$ cat src/rtl/in_channel.sv
// in_channel: input stream buffer feeding the program's "in" instruction.
// A producer pushes words (wrValid/wrReady, wrLast closes the stream) into a
// circular buffer. Each rdReq is answered one cycle later with exactly one of
// rdAck (word delivered), rdEmpty (no data yet, stream open) or rdEnd (stream
// closed and fully drained).
//
//   state    | meaning
//   ---------+----------------------------------------------------------
//   LOADING  | stream open, producer may still write
//   CLOSED   | final word accepted, buffered words remain to be read
//   DRAINED  | final word accepted and every word has been read
module in_channel #(
    parameter int MemoryElementWidth = 12,
    parameter int NIn                = 16
) (
    input  logic                          clock,
    input  logic                          reset,
    input  logic                          wrValid,
    input  logic [MemoryElementWidth-1:0] wrData,
    input  logic                          wrLast,
    output logic                          wrReady,
    input  logic                          rdReq,
    output logic [MemoryElementWidth-1:0] rdData,
    output logic                          rdAck,
    output logic                          rdEmpty,
    output logic                          rdEnd,
    output logic [$clog2(NIn+1)-1:0]      count
);

    localparam int CW = $clog2(NIn + 1);
    localparam int PW = (NIn > 1) ? $clog2(NIn) : 1;

    localparam logic [CW-1:0] DEPTH    = CW'(NIn);
    localparam logic [PW-1:0] LAST_POS = PW'(NIn - 1);

    localparam logic [1:0] ST_LOADING = 2'd0;
    localparam logic [1:0] ST_CLOSED  = 2'd1;
    localparam logic [1:0] ST_DRAINED = 2'd2;

    logic [1:0]                    state_q,    state_d;
    logic [CW-1:0]                 count_q,    count_d;
    logic [PW-1:0]                 wr_ptr_q,   wr_ptr_d;
    logic [PW-1:0]                 rd_ptr_q,   rd_ptr_d;
    logic [MemoryElementWidth-1:0] rd_data_q,  rd_data_d;
    logic                          rd_ack_q,   rd_ack_d;
    logic                          rd_empty_q, rd_empty_d;
    logic                          rd_end_q,   rd_end_d;

    logic [MemoryElementWidth-1:0] mem_q [NIn];

    logic wr_ready;
    logic wr_fire;
    logic rd_fire;
    logic buf_empty;

    // Handshake qualifiers; readiness looks only at registered state so a read
    // in the same cycle never opens space early.
    always_comb begin
        buf_empty = (count_q == '0);
        wr_ready  = (state_q == ST_LOADING) && (count_q < DEPTH);
        wr_fire   = wrValid && wr_ready;
        rd_fire   = rdReq && !buf_empty;
    end

    // Pointer, occupancy, state and response next-state logic.
    always_comb begin
        wr_ptr_d   = wr_ptr_q;
        rd_ptr_d   = rd_ptr_q;
        count_d    = count_q;
        state_d    = state_q;
        rd_data_d  = rd_data_q;
        rd_ack_d   = 1'b0;
        rd_empty_d = 1'b0;
        rd_end_d   = 1'b0;

        if (wr_fire) begin
            wr_ptr_d = (wr_ptr_q == LAST_POS) ? '0 : wr_ptr_q + 1'b1;
        end

        if (rd_fire) begin
            rd_ptr_d  = (rd_ptr_q == LAST_POS) ? '0 : rd_ptr_q + 1'b1;
            rd_data_d = mem_q[rd_ptr_q];
            rd_ack_d  = 1'b1;
        end else if (rdReq) begin
            // Empty buffer: the answer depends on whether more data can still come.
            rd_empty_d = (state_q == ST_LOADING);
            rd_end_d   = (state_q != ST_LOADING);
        end

        case ({wr_fire, rd_fire})
            2'b10:   count_d = count_q + 1'b1;
            2'b01:   count_d = count_q - 1'b1;
            default: count_d = count_q;
        endcase

        case (state_q)
            ST_LOADING: begin
                if (wr_fire && wrLast) begin
                    state_d = (count_d == '0) ? ST_DRAINED : ST_CLOSED;
                end
            end
            ST_CLOSED: begin
                if (count_d == '0) begin
                    state_d = ST_DRAINED;
                end
            end
            ST_DRAINED: state_d = ST_DRAINED;
            default:    state_d = ST_LOADING;
        endcase
    end

    // Control and response registers, cleared asynchronously.
    always_ff @(posedge clock or negedge reset) begin
        if (!reset) begin
            state_q    <= ST_LOADING;
            count_q    <= '0;
            wr_ptr_q   <= '0;
            rd_ptr_q   <= '0;
            rd_data_q  <= '0;
            rd_ack_q   <= 1'b0;
            rd_empty_q <= 1'b0;
            rd_end_q   <= 1'b0;
        end else begin
            state_q    <= state_d;
            count_q    <= count_d;
            wr_ptr_q   <= wr_ptr_d;
            rd_ptr_q   <= rd_ptr_d;
            rd_data_q  <= rd_data_d;
            rd_ack_q   <= rd_ack_d;
            rd_empty_q <= rd_empty_d;
            rd_end_q   <= rd_end_d;
        end
    end

    // Word storage; contents are meaningless until written, so no reset.
    always_ff @(posedge clock) begin
        if (wr_fire) begin
            mem_q[wr_ptr_q] <= wrData;
        end
    end

    // Output drive.
    always_comb begin
        wrReady = wr_ready;
        rdData  = rd_data_q;
        rdAck   = rd_ack_q;
        rdEmpty = rd_empty_q;
        rdEnd   = rd_end_q;
        count   = count_q;
    end

endmodule

$ cat config.mk
export PLATFORM = ihp-sg13g2
export DESIGN_NAME = in_channel
export DESIGN_NICKNAME = d
export VERILOG_FILES = /design/src/rtl/in_channel.sv
export SDC_FILE = /design/constraint.sdc
export NUM_CORES = 1
export LEC_CHECK = 0
export ABC_AREA = 1
export BUFFER_PORTS_ARGS = -buffer_cell sg13g2_buf_1
export CAP_MARGIN = 5
export CORE_UTILIZATION = 45
export CTS_BUF_LIST = sg13g2_buf_4 sg13g2_buf_8
export DETAILED_ROUTE_END_ITERATION = 12
export GPL_TIMING_DRIVEN = 1
export PLACE_DENSITY_LB_ADDON = 0.05
export SLEW_MARGIN = 20
export SYNTH_ARGS = -nofsm -noshare
export SYNTH_HDL_FRONTEND = slang
export SYNTH_SLANG_ARGS = --single-unit
$ cat constraint.sdc
create_clock -name clock -period 1.6 [get_ports clock]
set_clock_uncertainty 0.2 [all_clocks]
set_input_delay 0 -clock clock [delete_from_list [all_inputs] [get_ports clock]]
set_output_delay 0 -clock clock [all_outputs]
set_load 0.02 [all_outputs]
# Word level (Yosys, flattened, before mapping)
# Memory sizes are Yosys's and may differ from the RTL's. A register that Yosys moved wholly into a read port is not among the register bits.
# Cells that the tools add are included.
# totals
ff_bits	18
latchBits	0
mem_bits_rw	192
mem_bits_ro	0
in_bits	17
out_inout_bits	21
elab_cells	46
memories	1
# op_classes
add_sub_neg	4
multipliers	0
div_mod_pow	0
order_cmp	1
n_eq_ne	8
n_shift	0
muxes	14
n_bitwise	0
reduce_logical	11
# memory_table
memory	depth	width	rd	rd_clocked_by_memory_dff	write_ports	line_no	source
mem_q	16	12	1	1	1	49	logic [MemoryElementWidth-1:0] mem_q [NIn];
# ops
cell	count
$logic_not A5 Y1	2
$pmux W5 S2	1
$add A4 B1 Y4 const B	2
$eq A4 B4 Y1 const B	2
$mux W4	2
$mux W1	7
$mux W2	3
$pmux W2 S3	1
$add A5 B1 Y5 const B	1
$lt A5 B5 Y1 const B	1
$sub A5 B1 Y5 const B	1
$eq A2 B1 Y1 const B	2
$eq A2 B2 Y1 const B	2
$logic_and A1 B1 Y1	4
$logic_not A1 Y1	2
$logic_not A2 Y1	1
$ne A2 B1 Y1 const B	1
$ne A2 B2 Y1 const B	1
$reduce_and A2 Y1	1
$reduce_bool A2 Y1	1

# Longest topological paths before layout
# logic_depth
depth_word	9
mapped_depth	18
ltp_nobuf	15

# Worst setup path after synthesis
# OpenSTA, ideal clock, no wires.
# synth_path
kind	register to register
startpoint	register state_q[0]
endpoint	register state_q[1]
setup_ps	118
arrival_ps	1305
required_time_ps	1282
setup_slack_ps	-22
stages_incl_launch_ff	19
path_buffers	3
period_less_slack_ps	1622
cell_sequence	dfrbpq_1 buf_8 nor2_2 nand3_1 buf_8 nand3_1 buf_8 nand2_2 a21oi_2 inv_2 nand2_2 nand3_1 nand2_2 nand2_2 nor2b_2 nand2_2 nand2_1 nand2_2 nor2_2
# synth_via
elab_chain_cells	9
elab_cells_between_ends	16
classes_between	eq/ne: 6; mux: 4; reduce/logical: 6
# synth_rtl
element	line_no	source
start, declared	40	logic [1:0] state_q, state_d;
start signal, assigned	124	state_q <= state_d;
$logic_not A2 Y1	60, 96	
$logic_and A1 B1 Y1	60	wr_ready = (state_q == ST_LOADING) && (count_q < DEPTH);
$logic_and A1 B1 Y1	61	wr_fire = wrValid && wr_ready;
$eq A2 B1 Y1 or $eq A2 B2 Y1 (tied branches)	90	case ({wr_fire, rd_fire})
$pmux W5 S2	90	
$logic_not A5 Y1	99, 103	
$mux W2	99	state_d = (count_d == '0) ? ST_DRAINED : ST_CLOSED;
$mux W2	98	if (wr_fire && wrLast) begin
$pmux W2 S3	96	case (state_q)
# Several ways; a longest one is shown, not always the timed one. The select of a mux whose other input is x is not followed.
# A chain may end at the register's enable or synchronous reset.

# Final worst setup path
# layout_path
startpoint	register count_q[2], in the netlist count[2]
endpoint	register state_q[1]
# layout_via
elab_chain_cells	9
elab_cells_between_ends	19
classes_between	add/sub: 2; order compare: 1; eq/ne: 4; mux: 4; reduce/logical: 8
# layout_rtl
element	line_no	source
start, declared	41	logic [CW-1:0] count_q, count_d;
start signal, assigned	125	count_q <= count_d;
$lt A5 B5 Y1 or $logic_not A5 Y1 (tied branches)	60, 59	
$logic_and A1 B1 Y1 or $logic_not A1 Y1 (tied branches)	60, 62	
$logic_and A1 B1 Y1 (on tied branches)	61, 62	
$eq A2 B1 Y1 or $eq A2 B2 Y1 (tied branches)	90	
$pmux W5 S2 (*)	90	
via count_d[0]	41	
$logic_not A5 Y1 (*)	99, 103	
$mux W2	99	
$mux W2	98	
$pmux W2 S3	96	
# Mark *: on every way through the listed nets, which the timed path passes. The rest lies on a longest branch. The select of a mux whose other input is x is not followed.

==> flow_metrics.env <==
export IMPL_worstPathMaxFanout=5
export IMPL_ioPinCount=38
export IMPL_yosys_area_share_simple_pct=20.4
export IMPL_timing_critical_path_mode_cell="nand2_2"
export IMPL_hpwlAfterDp_um=30000
export IMPL_vias=8496
export IMPL_stdcell_count=1515
export IMPL_yosysMostFrequentCell="nand2_1"
export IMPL_avgSynthCellArea_um2=16.5
export IMPL_crit_arrival_ns=1.55
export IMPL_drc=0
export IMPL_r2r_cells=15
export IMPL_row_count=53
export IMPL_grt_ovfl_total=0
export IMPL_io_buffers=37
export IMPL_insertion_delay_ns=0.27
export IMPL_peakVddDrop_v=0.0258
export IMPL_power_total_mw=20.2
export IMPL_core_mm2=0.0407
export IMPL_synth_comb_area_leader="simple AND/OR/NAND/NOR gates"
export IMPL_r2r_start="count[2]"
export IMPL_well_tap_count=0
export IMPL_powerDensity_mw_per_mm2=888
export IMPL_grt_pass1_vias=8670
export IMPL_metal3_wirelength_um=18500
export IMPL_outcome="finished, final reports clean"
export IMPL_setup_worst_path_start_class="flop"
export IMPL_synthXorXnorAreaFrac_pct=0.390
export IMPL_rsz0062_at_grt="true"
export IMPL_cts_buffers=33
export IMPL_path_cells="nor2_2 > nand3_1 > buf_2 > nand2_2 > nand2_2 > nand2_2 > buf_1 > xnor2_1 > nor3_2 > nand2_2 > nor2b_2 > nand2_2 > nor2b_2 > nor2b_1 > nor2_2"
export IMPL_worstHoldEndpoint="mem_q[1][5]"
export IMPL_yosys_area_top_type="dfrbpq_1"
export IMPL_wirelength_um=40100
export IMPL_die_h_um=238
export IMPL_nFillCells=2278
export IMPL_cp_end_kind="flop"
export IMPL_gr_usage_all_layers_pct=9.23
export IMPL_wl_metal2_um=20800
export IMPL_min_period_over_period_pct=99.4
export IMPL_final_util_pct=55.9
export IMPL_synth_seq_area_share_pct=58.4
export IMPL_ff2ff_setup_slack_ns=0.01
export IMPL_final_antenna_net_count=0
export IMPL_die_x_um=238
export IMPL_vias_per_cell=5.61
export IMPL_crit_required_ns=1.56
export IMPL_reg2reg_to="state_q[1]"
export IMPL_hold_viol=0
export IMPL_syn_area_mm2=0.0186
export IMPL_areaGrowthSynthToFinish_pct=22.1
export IMPL_synthMuxAreaShare_pct=0
export IMPL_whs_path_depth=2
export IMPL_yosysWarnings=1
export IMPL_first_pass_iters=4
export IMPL_min_period_ns=1.59
export IMPL_cts_sinks=222
export IMPL_yosys_cell_types_count=27
export IMPL_cts_root_buf="buf_8"
export IMPL_wl_metal4_um=755
export IMPL_cpPeakStageDelay_ns=0.19
export IMPL_antenna_cells=0
export IMPL_min_path_type="reg -> reg"
export IMPL_post_drt_wl_per_cell_um=26.5
export IMPL_nets=1533
export IMPL_maxCapViolations=0
export IMPL_top_layer="Metal5"
export IMPL_synthFlopType="dfrbpq_1"
export IMPL_netlist_instances=1131
export IMPL_max_slew_margin_pct=88.8
export IMPL_finalSetupViolations=0
export IMPL_drt_iter0_drc=355
export IMPL_synth_top_cell_area_share_pct=58.4
export IMPL_gp_congestion=0.476
export IMPL_tightestPinTransition_ns=0.280
export IMPL_grt_max_degree=9
export IMPL_cts_max_level=2
export IMPL_power_leakage_nw=1230
export IMPL_clock_path_buffers=3
export IMPL_hold_start="mem_q[1][5]"
export IMPL_cts_tree="built"
export IMPL_die_area_mm2=0.0569
export IMPL_fanout_violations=0
export IMPL_drive_gt1_share_pct=10.5
export IMPL_grt_pass1_wl_um=60900
export IMPL_start_util_pct=45.8
export IMPL_antenna_found_initial=0
export IMPL_cpMaxStageDelayCell="dfrbpq_2"
export IMPL_slew_viol_final=0
export IMPL_synth_seq_cells=222
export IMPL_crit_type="reg -> reg"
export IMPL_synth_compound_area_share_pct=15.8
export IMPL_max_freq_mhz=629
export IMPL_holdWs_ns=0.0874
export IMPL_synthTopCellsByCount="nand2_1 (247), dfrbpq_1 (222), o21ai_1 (214)"
export IMPL_synth_top_cells_by_area="dfrbpq_1 (58%), o21ai_1 (10%), nand2_1 (9.6%)"
export IMPL_cts_clk_slew_worst_paths_ns=0.03
export IMPL_dp_cells=1452
[layout make-up]
type                       instances  area (µm²)  share of cell area, %
multi-input combinational        777        6890                   30.3
tie                              192        1390                   6.13
inverter                          45         252                   1.11
clock inverter                     1        7.26                 0.0319
clock buffer                      33         778                   3.42
timing repair buffer             245        2530                   11.1
sequential                       222       10900                   47.9
[how the worst max path moves through the flow]
stage,start,end,slack [ns],cells past startpoint
finish,count[2],state_q[1],0.01,15
CTS,state_q[0],state_q[1],0.01,15
global route,count[4],state_q[1],-0.12,16
global placement,state_q[0],mem_q[11][7],0.002,7
floorplan,state_q[0],state_q[1],-0.02,18
detailed placement,rd_ptr_q[1],rdData[5],-0.07,11
[cells by family after synthesis]
kind of cell,Yosys count
and+or+nand+nor,466
xor gates and xnor gates,5
other,1
AOI/OAI and AO/OA,306
buffers and inverters,131
DFF,222
[repair_timing]
action / in CTS / in global routing
setup buffers: 0 / 12
hold buffers: 17 / 0
pin swaps: 0 / 10
endpoints found under the hold margin: 118 / 0
endpoints found under the setup margin: 6 / 86
resized for setup: 4 / 32
cloned: 0 / 0
[sequential cells by signal, indices dropped and copies added, names as in the netlist]
signal	count
state_q	2
wr_ptr_q	4
rdAck	1
count	5
rdData	12
rdEmpty	1
rd_ptr_q	4
rdEnd	1
mem_q	192
[layout by cell type (no fill, tap or decap), types with 6 or more instances in the layout]
cell	instances
nand2b_1	75
nor2_1	15
buf_8	49
buf_2	24
dlygate4sd3_1	17
nand2_2	19
tiehi	192
a21oi_1	45
a21o_1	11
nand2_1	238
inv_1	41
buf_4	41
buf_1	147
a221oi_1	15
nand3_1	97
o21ai_1	214
a21oi_2	6
a22oi_1	15
dfrbpq_1	219
[per-layer routing]
| metal | vias up | global-route usage (%) |
|---|---|---|
| Metal5 | - | 0 |
| Metal4 | 4 | 0.0459 |
| Metal3 | 89 | 15.5 |
| Metal2 | 3842 | 22.1 |
| Metal1 | 4561 | - |
[worst max-delay path: cells and delay by family (launching register included)]
family | cells | cell delay (ns)
simple gates | 12 | 0.81
flops | 1 | 0.19
buf+inv | 2 | 0.19
xor+xnor | 1 | 0.08
[per-stage QoR]
step	area (µm²)	setup TNS (ns)	worst slack [ns]
after global routing	22700	-1.62	-0.122
after floorplan	20000	-0.0224	-0.0224
after detailed placement	21400	-0.0895	-0.0677
final	22700	0	0.0102
after CTS	22500	0	0.0126
after global placement	21400	0	0.00213
[where the power goes]
part | switching, mW | internal [mW]
logic | 3.43 | 2.51
registers | 0.765 | 10.6
clock network | 1.37 | 1.52
Power figures use the tool's default switching activity.
